### config.mk
export PLATFORM = asap7
export DESIGN_NAME = bit_serial_subtractor
export DESIGN_NICKNAME = d
export VERILOG_FILES = /design/src/rtl/sub_pkg.sv /design/src/rtl/full_subractor.sv /design/src/rtl/bit_serial_subtractor.sv
export SDC_FILE = /design/constraint.sdc
export NUM_CORES = 1
export LEC_CHECK = 0
export ABC_AREA = 1
export BUFFER_PORTS_ARGS = -buffer_cell BUFx2_ASAP7_75t_R
export CORE_MARGIN = 1
export CORE_UTILIZATION = 55
export CORNER = BC
export CTS_CLUSTER_DIAMETER = 50
export DETAILED_ROUTE_END_ITERATION = 6
export GPL_TIMING_DRIVEN = 0
export PLACE_DENSITY = 0.79
export SKIP_CTS_REPAIR_TIMING = 1
export SLEW_MARGIN = 40
export SYNTH_ARGS = -nofsm -noshare
export SYNTH_HDL_FRONTEND = slang
export SYNTH_HIERARCHICAL = 1
export SYNTH_MINIMUM_KEEP_SIZE = 0
export SYNTH_SLANG_ARGS = --single-unit
### constraint.sdc
# times in ps, capacitances in fF
create_clock -name clk -period 540 [get_ports clk]
set_input_delay 54 -clock clk [delete_from_list [all_inputs] [get_ports clk]]
set_output_delay 54 -clock clk [all_outputs]
set_load 5 [all_outputs]
### src/rtl/sub_pkg.sv
// rtl/sub_pkg.sv - shared types and constants for the bit-serial subtractor
//
// Purpose: holds the sequencer state type and the default operand width.
// Ports:   none (package).

package sub_pkg;

  localparam int SUB_WIDTH_DEFAULT = 8;

  typedef enum logic [1:0] {
    IDLE = 2'd0,
    RUN  = 2'd1,
    DONE = 2'd2
  } sub_state_t;

endpackage : sub_pkg

### src/rtl/full_subractor.sv
// rtl/full_subractor.sv - 1-bit full subtractor cell
//
// Purpose: single-bit a - b - bin with borrow out.
// Ports:
//   a    in   minuend bit
//   b    in   subtrahend bit
//   bin  in   borrow in
//   d    out  difference bit
//   bout out  borrow out

module full_subractor (
  input  logic a,
  input  logic b,
  input  logic bin,
  output logic d,
  output logic bout
);

  assign d    = a ^ b ^ bin;
  assign bout = (~a & b) | (~(a ^ b) & bin);

endmodule : full_subractor

### src/rtl/bit_serial_subtractor.sv
// rtl/bit_serial_subtractor.sv - LSB-first bit-serial a - b - bin
//
// Purpose: accepts one subtraction in IDLE, processes one bit per RUN cycle
//          through a single full_subractor cell, and publishes diff/bout/v
//          on entry to DONE (one-cycle done pulse).
// Ports:
//   clk    in   clock, rising edge
//   rst    in   synchronous active-high reset
//   start  in   request, sampled only while ready=1
//   a      in   [WIDTH] minuend, captured on acceptance
//   b      in   [WIDTH] subtrahend, captured on acceptance
//   bin    in   borrow in, captured on acceptance
//   ready  out  high in IDLE
//   busy   out  high in RUN
//   done   out  high in DONE (one cycle)
//   diff   out  [WIDTH] registered a - b - bin mod 2^WIDTH
//   bout   out  registered borrow out of the MSB stage
//   v      out  registered signed-overflow flag

module bit_serial_subtractor
  import sub_pkg::*;
#(
  parameter int WIDTH = SUB_WIDTH_DEFAULT
) (
  input  logic             clk,
  input  logic             rst,
  input  logic             start,
  input  logic [WIDTH-1:0] a,
  input  logic [WIDTH-1:0] b,
  input  logic             bin,
  output logic             ready,
  output logic             busy,
  output logic             done,
  output logic [WIDTH-1:0] diff,
  output logic             bout,
  output logic             v
);

  // One extra bit so the counter can reach WIDTH without wrapping.
  localparam int CNT_W = $clog2(WIDTH) + 1;

  sub_state_t       r_state;
  sub_state_t       w_next;
  logic [WIDTH-1:0] r_a_sr;
  logic [WIDTH-1:0] r_b_sr;
  logic [WIDTH-1:0] r_res_sr;
  logic             r_brw;
  logic [CNT_W-1:0] r_cnt;
  // Operand sign bits are kept aside because the shift registers lose them.
  logic             r_a_msb;
  logic             r_b_msb;
  logic [WIDTH-1:0] r_diff;
  logic             r_bout;
  logic             r_v;

  logic             w_d;
  logic             w_bo;
  logic             w_last;
  logic [WIDTH-1:0] w_res_next;

  full_subractor u_cell (
    .a    (r_a_sr[0]),
    .b    (r_b_sr[0]),
    .bin  (r_brw),
    .d    (w_d),
    .bout (w_bo)
  );

  assign w_last     = (r_cnt == CNT_W'(WIDTH - 1));
  assign w_res_next = {w_d, r_res_sr[WIDTH-1:1]};

  always_comb begin
    w_next = r_state;
    ready  = 1'b0;
    busy   = 1'b0;
    done   = 1'b0;
    case (r_state)
      IDLE: begin
        ready = 1'b1;
        if (start) w_next = RUN;
      end
      RUN: begin
        busy = 1'b1;
        if (w_last) w_next = DONE;
      end
      DONE: begin
        done   = 1'b1;
        w_next = IDLE;
      end
      default: w_next = IDLE;
    endcase
  end

  always_ff @(posedge clk) begin
    if (rst) begin
      r_state  <= IDLE;
      r_a_sr   <= '0;
      r_b_sr   <= '0;
      r_res_sr <= '0;
      r_brw    <= 1'b0;
      r_cnt    <= '0;
      r_a_msb  <= 1'b0;
      r_b_msb  <= 1'b0;
      r_diff   <= '0;
      r_bout   <= 1'b0;
      r_v      <= 1'b0;
    end else begin
      r_state <= w_next;
      case (r_state)
        IDLE: begin
          if (start) begin
            r_a_sr  <= a;
            r_b_sr  <= b;
            r_brw   <= bin;
            r_cnt   <= '0;
            r_a_msb <= a[WIDTH-1];
            r_b_msb <= b[WIDTH-1];
          end
        end
        RUN: begin
          r_a_sr   <= r_a_sr >> 1;
          r_b_sr   <= r_b_sr >> 1;
          r_res_sr <= w_res_next;
          r_brw    <= w_bo;
          r_cnt    <= r_cnt + CNT_W'(1);
          // The last bit goes straight into the published result so that
          // diff/bout/v change together on the edge that enters DONE.
          if (w_last) begin
            r_diff <= w_res_next;
            r_bout <= w_bo;
            r_v    <= (r_a_msb != r_b_msb) && (w_d != r_a_msb);
          end
        end
        default: ;
      endcase
    end
  end

  assign diff = r_diff;
  assign bout = r_bout;
  assign v    = r_v;

endmodule : bit_serial_subtractor
# Yosys cells after proc, flatten, opt, wreduce, memory -nomap -nowiden
# Index checks and enable logic that the tools add are counted.
dict set report word_totals {
  reg_bits 43
  latch_bits 0
  ramBits 0
  mem_bits_ro 0
  wordCells 47
  mem_count 0
}
dict set report op_classes {
  addsub 1
  mul 0
  div_mod_pow 0
  order_cmp 0
  eq_ne 7
  n_shift 0
  mux 14
  bitwise 7
  n_reduce_logical 7
}
# op count
set op_table {}
lappend op_table {{$pmux W8 S2} 2}
lappend op_table {{$mux W8} 2}
lappend op_table {{$pmux W4 S2} 1}
lappend op_table {{$reduce_and A2 Y1} 4}
lappend op_table {{$add A4 B1 Y4 const B} 1}
lappend op_table {{$eq A4 B3 Y1 const B} 1}
lappend op_table {{$mux W1} 4}
lappend op_table {{$mux W2} 2}
lappend op_table {{$mux W4} 1}
lappend op_table {{$ne A2 B2 Y1 const B} 2}
lappend op_table {{$pmux W2 S2} 1}
lappend op_table {{$and A1 B1 Y1} 2}
lappend op_table {{$eq A2 B1 Y1 const B} 1}
lappend op_table {{$eq A2 B2 Y1 const B} 1}
lappend op_table {{$logic_not A2 Y1} 1}
lappend op_table {{$ne A1 B1 Y1} 2}
lappend op_table {{$not A1 Y1} 2}
lappend op_table {{$pmux W1 S2} 1}
lappend op_table {{$reduce_bool A2 Y1} 1}
lappend op_table {{$xor A1 B1 Y1} 2}
lappend op_table {{$logic_and A1 B1 Y1} 1}
lappend op_table {{$or A1 B1 Y1} 1}

# Depth between registers and ports, before layout
# Gate-level depths: netlist of run 1.
dict set report depth {
  ltp_word 5
  depth_mapped 8
  mapped_depth_nobuf 8
}

# By module
# Netlist of run 1, hierarchy kept.
# module n_inst cells_per_inst area_per_inst_um2 seq_area_each_um2
set modules_own_cells {}
lappend modules_own_cells {bit_serial_subtractor 1 236 31.566 12.247}
lappend modules_own_cells {full_subractor 1 3 0.350 0.000}

# Worst setup path after synthesis of run 1
# Ideal clock, no wire load.
dict set report synth_timing {
  path_type {reg-to-reg}
  start {register r_a_sr[0]}
  end {register r_v, in the netlist v}
  setup_time_ps 14.2
  arrival_time_ps 175.0
  required_time_ps 525.8
  path_slack_ps 350.8
  path_stages_with_launch 9
  n_path_buf 0
  period_less_slack_ps 189.2
  cell_sequence {DFFHQNx1 INVx1 INVx3 FAx1 INVx1 NAND3x1 NAND2x1 NAND2x1 AOI21x1}
}
dict set report synth_between {
  elab_chain_cells 4
}
# element line
set synth_lines {}
lappend synth_lines {{from (decl)} bit_serial_subtractor.sv:44} ;# logic [WIDTH-1:0] r_a_sr;
lappend synth_lines {{from (signal assigned)} bit_serial_subtractor.sv:121} ;# r_a_sr <= r_a_sr >> 1;
lappend synth_lines {{$xor A1 B1 Y1 (2 in series)} full_subractor.sv:19} ;# assign d = a ^ b ^ bin;
lappend synth_lines {{via w_d} bit_serial_subtractor.sv:56} ;# logic w_d;
lappend synth_lines {{$ne A1 B1 Y1} bit_serial_subtractor.sv:131} ;# r_v <= (r_a_msb != r_b_msb) && (w_d != r_a_msb);
lappend synth_lines {{$logic_and A1 B1 Y1} bit_serial_subtractor.sv:131}
lappend synth_lines {{to (signal assigned)} bit_serial_subtractor.sv:131}
lappend synth_lines {{to (decl)} bit_serial_subtractor.sv:54} ;# logic r_v;
# The timed path passes the listed nets, and every way through them passes these cells.
# A chain may end at the register's enable or synchronous reset.

# Worst setup path after layout of run 1
dict set report layout_timing {
  start {register r_state[1]}
  end {output busy}
}
dict set report layout_between {
  elab_chain_cells 2
}
# element line
set layout_lines {}
lappend layout_lines {{from (decl)} bit_serial_subtractor.sv:42} ;# sub_state_t r_state;
lappend layout_lines {{from (signal assigned)} bit_serial_subtractor.sv:108} ;# r_state <= w_next;
lappend layout_lines {{$eq A2 B1 Y1} bit_serial_subtractor.sv:77} ;# case (r_state)
lappend layout_lines {{$mux W1} bit_serial_subtractor.sv:77}
lappend layout_lines {{to (decl)} bit_serial_subtractor.sv:32} ;# output logic busy,
# No other way between the ends.

==> results of run 1 <==
## cell families (layout without fill, tap and decap cells)
| family | Yosys count | after routing |
|---|---|---|
| AOI/OAI and AO/OA | 81 | 81 |
| adders and majority gates | 1 | 1 |
| buffers and inverters | 50 | 89 |
| DFF | 42 | 42 |
| and+or+nand+nor | 65 | 65 |
## layout by cell type, fill, tap and decap left out, types with 3 or more instances in the layout
| master | instances |
|---|---|
| AO21x1 | 19 |
| AOI211x1 | 15 |
| AOI21x1 | 17 |
| BUFx12f | 3 |
| BUFx2 | 42 |
| BUFx3 | 5 |
| DFFHQNx1 | 42 |
| INVx1 | 30 |
| INVx3 | 3 |
| NAND2x1 | 16 |
| NAND3x1 | 6 |
| NOR2x1 | 32 |
| NOR2x2 | 3 |
| OA21x2 | 17 |
| OAI21x1 | 13 |
## metal layers
layer | part of all wire (%) | vias to the layer above | global-route usage, % | routed length (µm)
M7 | 0 | - | 0 | 0
M6 | 0 | 0 | 0 | 0
M3 | 43 | 75 | 12.43 | 213
M5 | 4.1 | 0 | 2.192 | 20
M4 | 7.3 | 25 | 3.057 | 36
M2 | 45 | 1081 | 17.88 | 222
M1 | - | 844 | - | -
## flip-flops by register name, indices dropped and copies added, names as in the netlist
name / cells
bout: 1
diff: 8
r_a_msb: 1
r_a_sr: 8
r_b_msb: 1
r_b_sr: 8
r_brw: 1
r_cnt: 4
r_res_sr: 7
r_state: 2
v: 1
## worst reg2reg max path, delay by kind of cell, from the launching register on
family / cells / stage delay (ps)
simple gates: 3 / 29
fa+ha+maj: 1 / 74
compound gates: 1 / 9
flops: 1 / 43
buf+inv: 3 / 41
## path summary, 6_finish.rpt
kind,start,to,slack (ps),depth (start not counted)
max,r_state[1],busy,319,5
min reg2reg,bout,bout,44,3
min,a[6],r_a_sr[6],28,3
max reg2reg,r_a_sr[0],v,335,8
## power by group through the flow
stage	logic (mW)	registers [mW]	clock network [mW]
2_1_floorplan	0.0412	0.133	0
3_3_place_gp	0.0483	0.133	0
3_5_place_dp	0.0485	0.133	0
4_1_cts	0.0487	0.128	0.0702
5_1_grt	0.0509	0.129	0.0735
6_report	0.0485	0.128	0.0699
## area by class of cell
class                      instances  share of cell area [%]
multi-input combinational        147                   44.17
sequential                        42                   33.52
timing repair buffer              31                   6.185
buffer                            15                   5.148
inverter                          35                   4.509
tap                               54                   4.310
clock buffer                       8                   2.155
==> impl_metrics.env, run 1 <==
export IMPL_status="finished, final reports clean"
export IMPL_timing_final_crit_share_pct=41.00
export IMPL_cts_inserted_buffers=5
export IMPL_num_vias=2025
export IMPL_report_final_slew_viol_count=0
export IMPL_post_place_ws_ps=336.4
export IMPL_clkPwrFrac_pct=28.3
export IMPL_cp_num_buf_inv=4
export IMPL_pwr_density_cell_nw_per_um2=6755
export IMPL_clk_latency_ps=39
export IMPL_ys_flop_type="DFFHQNx1"
export IMPL_routed_wl_um=493
export IMPL_ant_nets=0
export IMPL_cp_top_family="buffers and inverters"
export IMPL_hold_class="input port to flop"
export IMPL_cts_tree="done"
export IMPL_timing_fmax_mhz=4516
export IMPL_synth_top_area_share_pct=38.37
export IMPL_core_area_um2=55.11
export IMPL_combPwrFrac_pct=19.6
export IMPL_synth_most_common_cell="DFFHQNx1"
export IMPL_skew_ps=2.873
export IMPL_synth_compound_area_share_pct=29.83
export IMPL_synth_comb_area_leader="compound AO/OA/AOI/OAI gates"
export IMPL_drv_cap=0
export IMPL_ios=33
export IMPL_routabilityCongestion=0.5169
export IMPL_swShare_pct=28.31
export IMPL_final_core_util_pct=66.30
export IMPL_multi_input_comb_area_um2=16.14
export IMPL_synth_area_um2=31.92
export IMPL_cp_end_kind="output port"
export IMPL_synth_commonest_cells="DFFHQNx1 (42), NOR2x1 (32), INVx1 (30)"
export IMPL_cts_clk_slew_worst_paths_ps=27
export IMPL_power_mw=0.2468
export IMPL_internal_power_mw=0.1769
export IMPL_max_slew_margin_pct=69.62
export IMPL_routed_via_density=6.099
export IMPL_dp_final_hpwl_um=378.8
export IMPL_drive_gt1_share_pct=30.58
export IMPL_initial_utilization_pct=57.91
export IMPL_final_nets=298
export IMPL_rsz0062_at_grt="no"
export IMPL_power_frac_seq_pct=52.0
export IMPL_tns_ps=0
export IMPL_grt_pass1_wl_um=844
export IMPL_cp_common_cell="BUFx6f"
export IMPL_antenna_cells=0
export IMPL_fin_area_um2=36.54
export IMPL_synth_net_count=260
export IMPL_synthSimpleGateAreaFrac_pct=20.10
export IMPL_synth_xor_area_share_pct=0
export IMPL_worst_ir_drop_vdd_mv=1.578
export IMPL_switching_power_mw=0.06988
export IMPL_synthTopCellsByArea="DFFHQNx1 (38%), NOR2x1 (8.8%), AOI211x1 (8.2%)"
export IMPL_placementRows=27
export IMPL_cp_slowest_cell="DFFHQNx1"
export IMPL_worstPathCellList="BUFx6f -> INVx2 -> NOR2x2 -> BUFx6f -> BUFx2"
export IMPL_netlist_instances=239
export IMPL_portBuffers=31
export IMPL_grt_overflow=0
export IMPL_synth_distinct_cells=22
export IMPL_synthAdderAreaFrac_pct=0.6396
export IMPL_post_dp_cell_area_um2=35.75
export IMPL_ys_seq_area_share_pct=38.37
export IMPL_p_leak_nw=20.70
export IMPL_final_cells=332
export IMPL_tightest_slew_ps=97.20
export IMPL_die_area_um2=92.49
export IMPL_dp_cells=324
export IMPL_drc=0
export IMPL_yosysWarnings=33
export IMPL_setup_viol=0
export IMPL_cp_required_ps=486
export IMPL_ys_ff_latch=42
export IMPL_wl_per_cell_um=1.485
export IMPL_cp_arrival_ps=167
export IMPL_yosysTopAreaCell="DFFHQNx1"
export IMPL_htreeDepth=2
export IMPL_grt_pass1_vias=1888
export IMPL_root_buffer="BUFx2"
export IMPL_finalWorstSetupSlack_ps=318.6
export IMPL_crit_fanout=10
export IMPL_crit_type="flop to output port"
export IMPL_hold_viol_final=0
export IMPL_fill_cells=314
export IMPL_grtUsageTotal_pct=7.232
export IMPL_syn2layout_area_growth_pct=14.48
export IMPL_startpoint_type="flop"
export IMPL_syn_avg_cell_area_um2=0.1335
export IMPL_async_flop_share_pct=0
export IMPL_die_h_um=9.617
export IMPL_dr_first_iter_drc_count=27
export IMPL_clockBufferDepth=2
export IMPL_crit_path_max_incr_delay_ps=42
export IMPL_regArea_um2=12.25
export IMPL_firstDrtPassIters=3
export IMPL_clock_sinks=42
export IMPL_hold_ws_ps=28.12
export IMPL_die_w_um=9.617
export IMPL_grt_max_degree=13
export IMPL_fin_crit_ps=221.4
Note: power is estimated with default switching activity, not from simulation.
==> run 2, diff against run 1 <==
clock period = 225 ps   (was 540 ps; I/O delays follow)
==> impl_metrics.env, run 2 (synthesis gave the netlist of run 1 again) <==
export IMPL_status="finished, final reports clean"
export IMPL_pwr_density_cell_nw_per_um2=15920
export IMPL_grtUsageTotal_pct=7.232
export IMPL_grt_max_degree=13
export IMPL_timing_fmax_mhz=4892
export IMPL_dr_first_iter_drc_count=30
export IMPL_hold_viol_final=0
export IMPL_portBuffers=31
export IMPL_grt_pass1_vias=1888
export IMPL_cp_end_kind="flop"
export IMPL_grt_pass1_wl_um=844
export IMPL_syn2layout_area_growth_pct=17.91
export IMPL_clock_sinks=42
export IMPL_grt_overflow=0
export IMPL_clockBufferDepth=2
export IMPL_clk_latency_ps=39
export IMPL_placementRows=27
export IMPL_final_common_cell="BUFx2"
export IMPL_cts_tree="done"
export IMPL_die_h_um=9.617
export IMPL_drv_cap=0
export IMPL_hold_ws_ps=1.231
export IMPL_routed_via_density=6.046
export IMPL_fin_crit_ps=204.4
export IMPL_routed_wl_um=511
export IMPL_tightest_slew_ps=96.08
export IMPL_skew_ps=2.799
export IMPL_tns_ps=0
export IMPL_firstDrtPassIters=3
export IMPL_crit_fanout=4
export IMPL_max_slew_margin_pct=69.97
export IMPL_cts_clk_slew_worst_paths_ps=28
export IMPL_ios=33
export IMPL_ant_nets=0
export IMPL_routabilityCongestion=0.5169
export IMPL_cts_inserted_buffers=5
export IMPL_wl_per_cell_um=1.473
export IMPL_rsz0062_at_grt="no"
export IMPL_dp_cells=324
export IMPL_root_buffer="BUFx2"
export IMPL_report_final_slew_viol_count=0
export IMPL_hold_class="input port to flop"
export IMPL_power_mw=0.5992
export IMPL_worst_ir_drop_vdd_mv=3.887
export IMPL_fill_cells=313
export IMPL_initial_utilization_pct=57.91
export IMPL_htreeDepth=2
export IMPL_cp_arrival_ps=234
export IMPL_startpoint_type="flop"
export IMPL_drc=0
export IMPL_drive_gt1_share_pct=34.13
export IMPL_die_w_um=9.617
export IMPL_cp_required_ps=254
export IMPL_antenna_cells=0
export IMPL_core_area_um2=55.11
export IMPL_final_cells=347
export IMPL_p_leak_nw=21.36
export IMPL_dp_final_hpwl_um=378.8
export IMPL_num_vias=2098
export IMPL_final_nets=313
export IMPL_final_cell_mix="BUFx2 (57), DFFHQNx1 (42), NOR2x1 (32), INVx1 (30), AO21x1 (19)"
export IMPL_setup_viol=0
export IMPL_die_area_um2=92.49
export IMPL_final_core_util_pct=68.28
export IMPL_timing_final_crit_share_pct=90.85
export IMPL_crit_type="flop to flop"
-- run 2: cell count changes in the layout (fill, tap and decap cells not counted), sizes merged --
cell,previous run,this run
BUF,54,69
-- run 2: where the power goes --
part,leakage (nW),switching (mW),internal [mW]
clock network,0.576,0.0922,0.0765
registers,6.82,0.00968,0.299
logic,14.0,0.0685,0.0538
-- run 2: area by class of cell --
type	instances	area, µm²	share of cell area [%]
Buffer	15	1.881	4.998
Clock buffer	8	0.7873	2.092
Inverter	35	1.648	4.378
Multi-Input combinational cell	147	16.14	42.89
Sequential cell	42	12.25	32.55
Tap cell	54	1.575	4.184
Timing Repair Buffer	46	3.353	8.911
-- run 2: critical path: stages (launching register included) --
cell and delay, ps:
DFFHQNx1 43, INVx1 11, INVx3 7, FAx1 73
INVx1 22, NAND3x1 10, NAND2x1 10, NAND2x1 8
AOI21x1 9
-- run 2: per-layer routing --
metal | up-vias | global-route usage, % | routed length, µm
M6 | 0 | 0 | 0
M2 | 1116 | 17.88 | 226
M4 | 22 | 3.057 | 39
M5 | 0 | 2.192 | 17
M3 | 86 | 12.43 | 229
M1 | 874 | - | -
M7 | - | 0 | 0
-- run 2: stage by stage --
stage	area [µm²]	setup slack [ps]
6_report	37.63	20.59
5_1_grt	37.63	8.949
2_1_floorplan	31.92	35.84
3_3_place_gp	35.75	23.07
4_1_cts	36.54	18.84
3_5_place_dp	35.75	21.42
-- run 2: final timing paths --
| check | to | cells past startpoint | from | slack [ps] |
|---|---|---|---|---|
| setup / recovery | v | 8 | r_a_sr[0] | 21 |
| hold / removal | r_a_msb | 3 | a[7] | 1 |
| setup reg to reg | v | 8 | r_a_sr[0] | 21 |
| hold reg to reg | bout | 3 | bout | 44 |
==> run 3, diff against run 2 <==
CORE_UTILIZATION = 52   (was 55)
GPL_ROUTABILITY_DRIVEN = 0   (was default)
PLACE_DENSITY = 0.78   (was 0.79)
clock period = 170 ps   (was 225 ps; I/O delays follow)
==> impl_metrics.env, run 3 (synthesis gave the netlist of run 1 again) <==
export IMPL_crit_path_max_incr_delay_ps=42
export IMPL_drv_cap=0
export IMPL_grtUsageTotal_pct=6.809
export IMPL_min_path_cells=4
export IMPL_min_from="b[3]"
export IMPL_htreeDepth=2
export IMPL_hold_ws_ps=3.590
export IMPL_wl_per_cell_um=1.462
export IMPL_cp_num_buf_inv=4
export IMPL_final_cells=357
export IMPL_die_w_um=9.834
export IMPL_hold_class="input port to flop"
export IMPL_routed_wl_um=522
export IMPL_dr_first_iter_drc_count=20
export IMPL_p_leak_nw=21.94
export IMPL_cts_tree="done"
export IMPL_final_common_cell="BUFx2"
export IMPL_cp_required_ps=201
export IMPL_r2r_cells=9
export IMPL_root_buffer="BUFx2"
export IMPL_setup_viol=0
export IMPL_clockBufferDepth=2
export IMPL_max_slew_margin_pct=83.39
export IMPL_die_area_um2=96.71
export IMPL_report_final_slew_viol_count=0
export IMPL_routed_via_density=5.989
export IMPL_internal_power_mw=0.5739
export IMPL_cp_arrival_ps=199
export IMPL_cp_end_kind="flop"
export IMPL_final_nets=321
export IMPL_skew_ps=3.139
export IMPL_swShare_pct=28.18
export IMPL_hold_path_end="r_b_sr[3]"
export IMPL_syn2layout_area_growth_pct=20.24
export IMPL_cp_common_cell="NAND2x1"
export IMPL_crit_type="flop to flop"
export IMPL_portBuffers=31
export IMPL_rsz0062_at_grt="yes"
export IMPL_post_place_ws_ps=-31.12
export IMPL_ant_nets=0
export IMPL_clkPwrFrac_pct=27.6
export IMPL_grt_overflow=0
export IMPL_wl_m2_um=220
export IMPL_cts_clk_slew_worst_paths_ps=27
export IMPL_grt_pass1_wl_um=856
export IMPL_hold_viol_final=0
export IMPL_final_core_util_pct=65.28
export IMPL_clock_sinks=42
export IMPL_drive_gt1_share_pct=36.21
export IMPL_cp_num_cells=9
export IMPL_dp_cells=326
export IMPL_core_area_um2=58.79
export IMPL_final_cell_mix="BUFx2 (59), DFFHQNx1 (42), NOR2x1 (32), INVx1 (29), AO21x1 (19)"
export IMPL_wl_m3_um=247
export IMPL_combPwrFrac_pct=21.4
export IMPL_timing_final_crit_share_pct=98.92
export IMPL_power_frac_seq_pct=51.1
export IMPL_crit_fanout=4
export IMPL_cts_inserted_buffers=5
export IMPL_placementRows=28
export IMPL_timing_fmax_mhz=5947
export IMPL_clk_latency_ps=39
export IMPL_wl_m4_um=31
export IMPL_antenna_cells=0
export IMPL_die_h_um=9.834
export IMPL_grt_pass1_vias=1957
export IMPL_finalWorstSetupSlack_ps=1.838
export IMPL_dp_final_hpwl_um=387.6
export IMPL_firstDrtPassIters=2
export IMPL_reg2reg_to="v"
export IMPL_pwr_density_cell_nw_per_um2=20820
export IMPL_switching_power_mw=0.2252
export IMPL_status="finished, final reports clean"
export IMPL_rr_startpoint="r_a_sr[0]"
export IMPL_initial_utilization_pct=54.29
export IMPL_rrSetupSlack_ps=2
export IMPL_fin_crit_ps=168.2
export IMPL_cp_top_family="buffers and inverters"
export IMPL_drc=0
export IMPL_tightest_slew_ps=53.16
export IMPL_grt_max_degree=13
export IMPL_startpoint_type="flop"
export IMPL_ios=33
export IMPL_worst_ir_drop_vdd_mv=4.758
export IMPL_worstPathCellList="INVx1 -> INVx3 -> FAx1 -> BUFx3 -> INVx2 -> NAND3x1 -> NAND2x1 -> NAND2x1 -> AOI21x1"
export IMPL_power_mw=0.7991
export IMPL_cp_slowest_cell="DFFHQNx1"
export IMPL_num_vias=2138
[run 3: cell types whose count changed in the layout (fill, tap and decap cells not counted), sizes merged]
cell	delta
BUF	+8
[run 3: metal layers]
metal	vias up	GRT usage [%]	share of wire [%]
M1	891	-	-
M2	1145	15.69	42
M3	77	12.36	47
M4	25	2.705	5.9
M5	0	2.732	4.4
M6	0	0	0
M7	-	0	0
[run 3: worst min-delay path, delay by kind of cell]
kind            cells  cell delay, ps
buf+inv             2              23
compound gates      1              10
simple gates        1               7
[run 3: cell type report]
type | instances | area (µm²)
Fill cell | 315 | 20.41
Sequential cell | 42 | 12.25
Tap cell | 56 | 1.633
Timing Repair Buffer | 54 | 4.024
Inverter | 35 | 1.662
Buffer | 15 | 1.881
Clock buffer | 8 | 0.7873
Multi-Input combinational cell | 147 | 16.14
[run 3: through the flow]
step	instance area (µm²)	setup TNS, ps
floorplan	31.92	-25.55
global placement	35.81	-52.90
detailed placement	35.81	-55.55
CTS	36.60	-66.98
global route	38.37	-5.389
finish	38.37	0
[run 3: worst max-delay path by stage]
stage | slack [ps] | startpoint | end
CTS | -33 | r_a_sr[0] | v
finish | 2 | r_a_sr[0] | v
global route | -5 | r_a_sr[0] | v
global placement | -30 | r_a_sr[0] | v
detailed placement | -31 | r_a_sr[0] | v
floorplan | -18 | r_a_sr[0] | v
[run 3: power groups by stage]
stage                     logic [mW]  registers [mW]  clock network, mW
final                          0.171           0.408              0.220
after global routing           0.178           0.410              0.235
after CTS                      0.155           0.408              0.224
after detailed placement       0.155           0.422                  0
after global placement         0.153           0.422                  0
after floorplan                0.131           0.421                  0
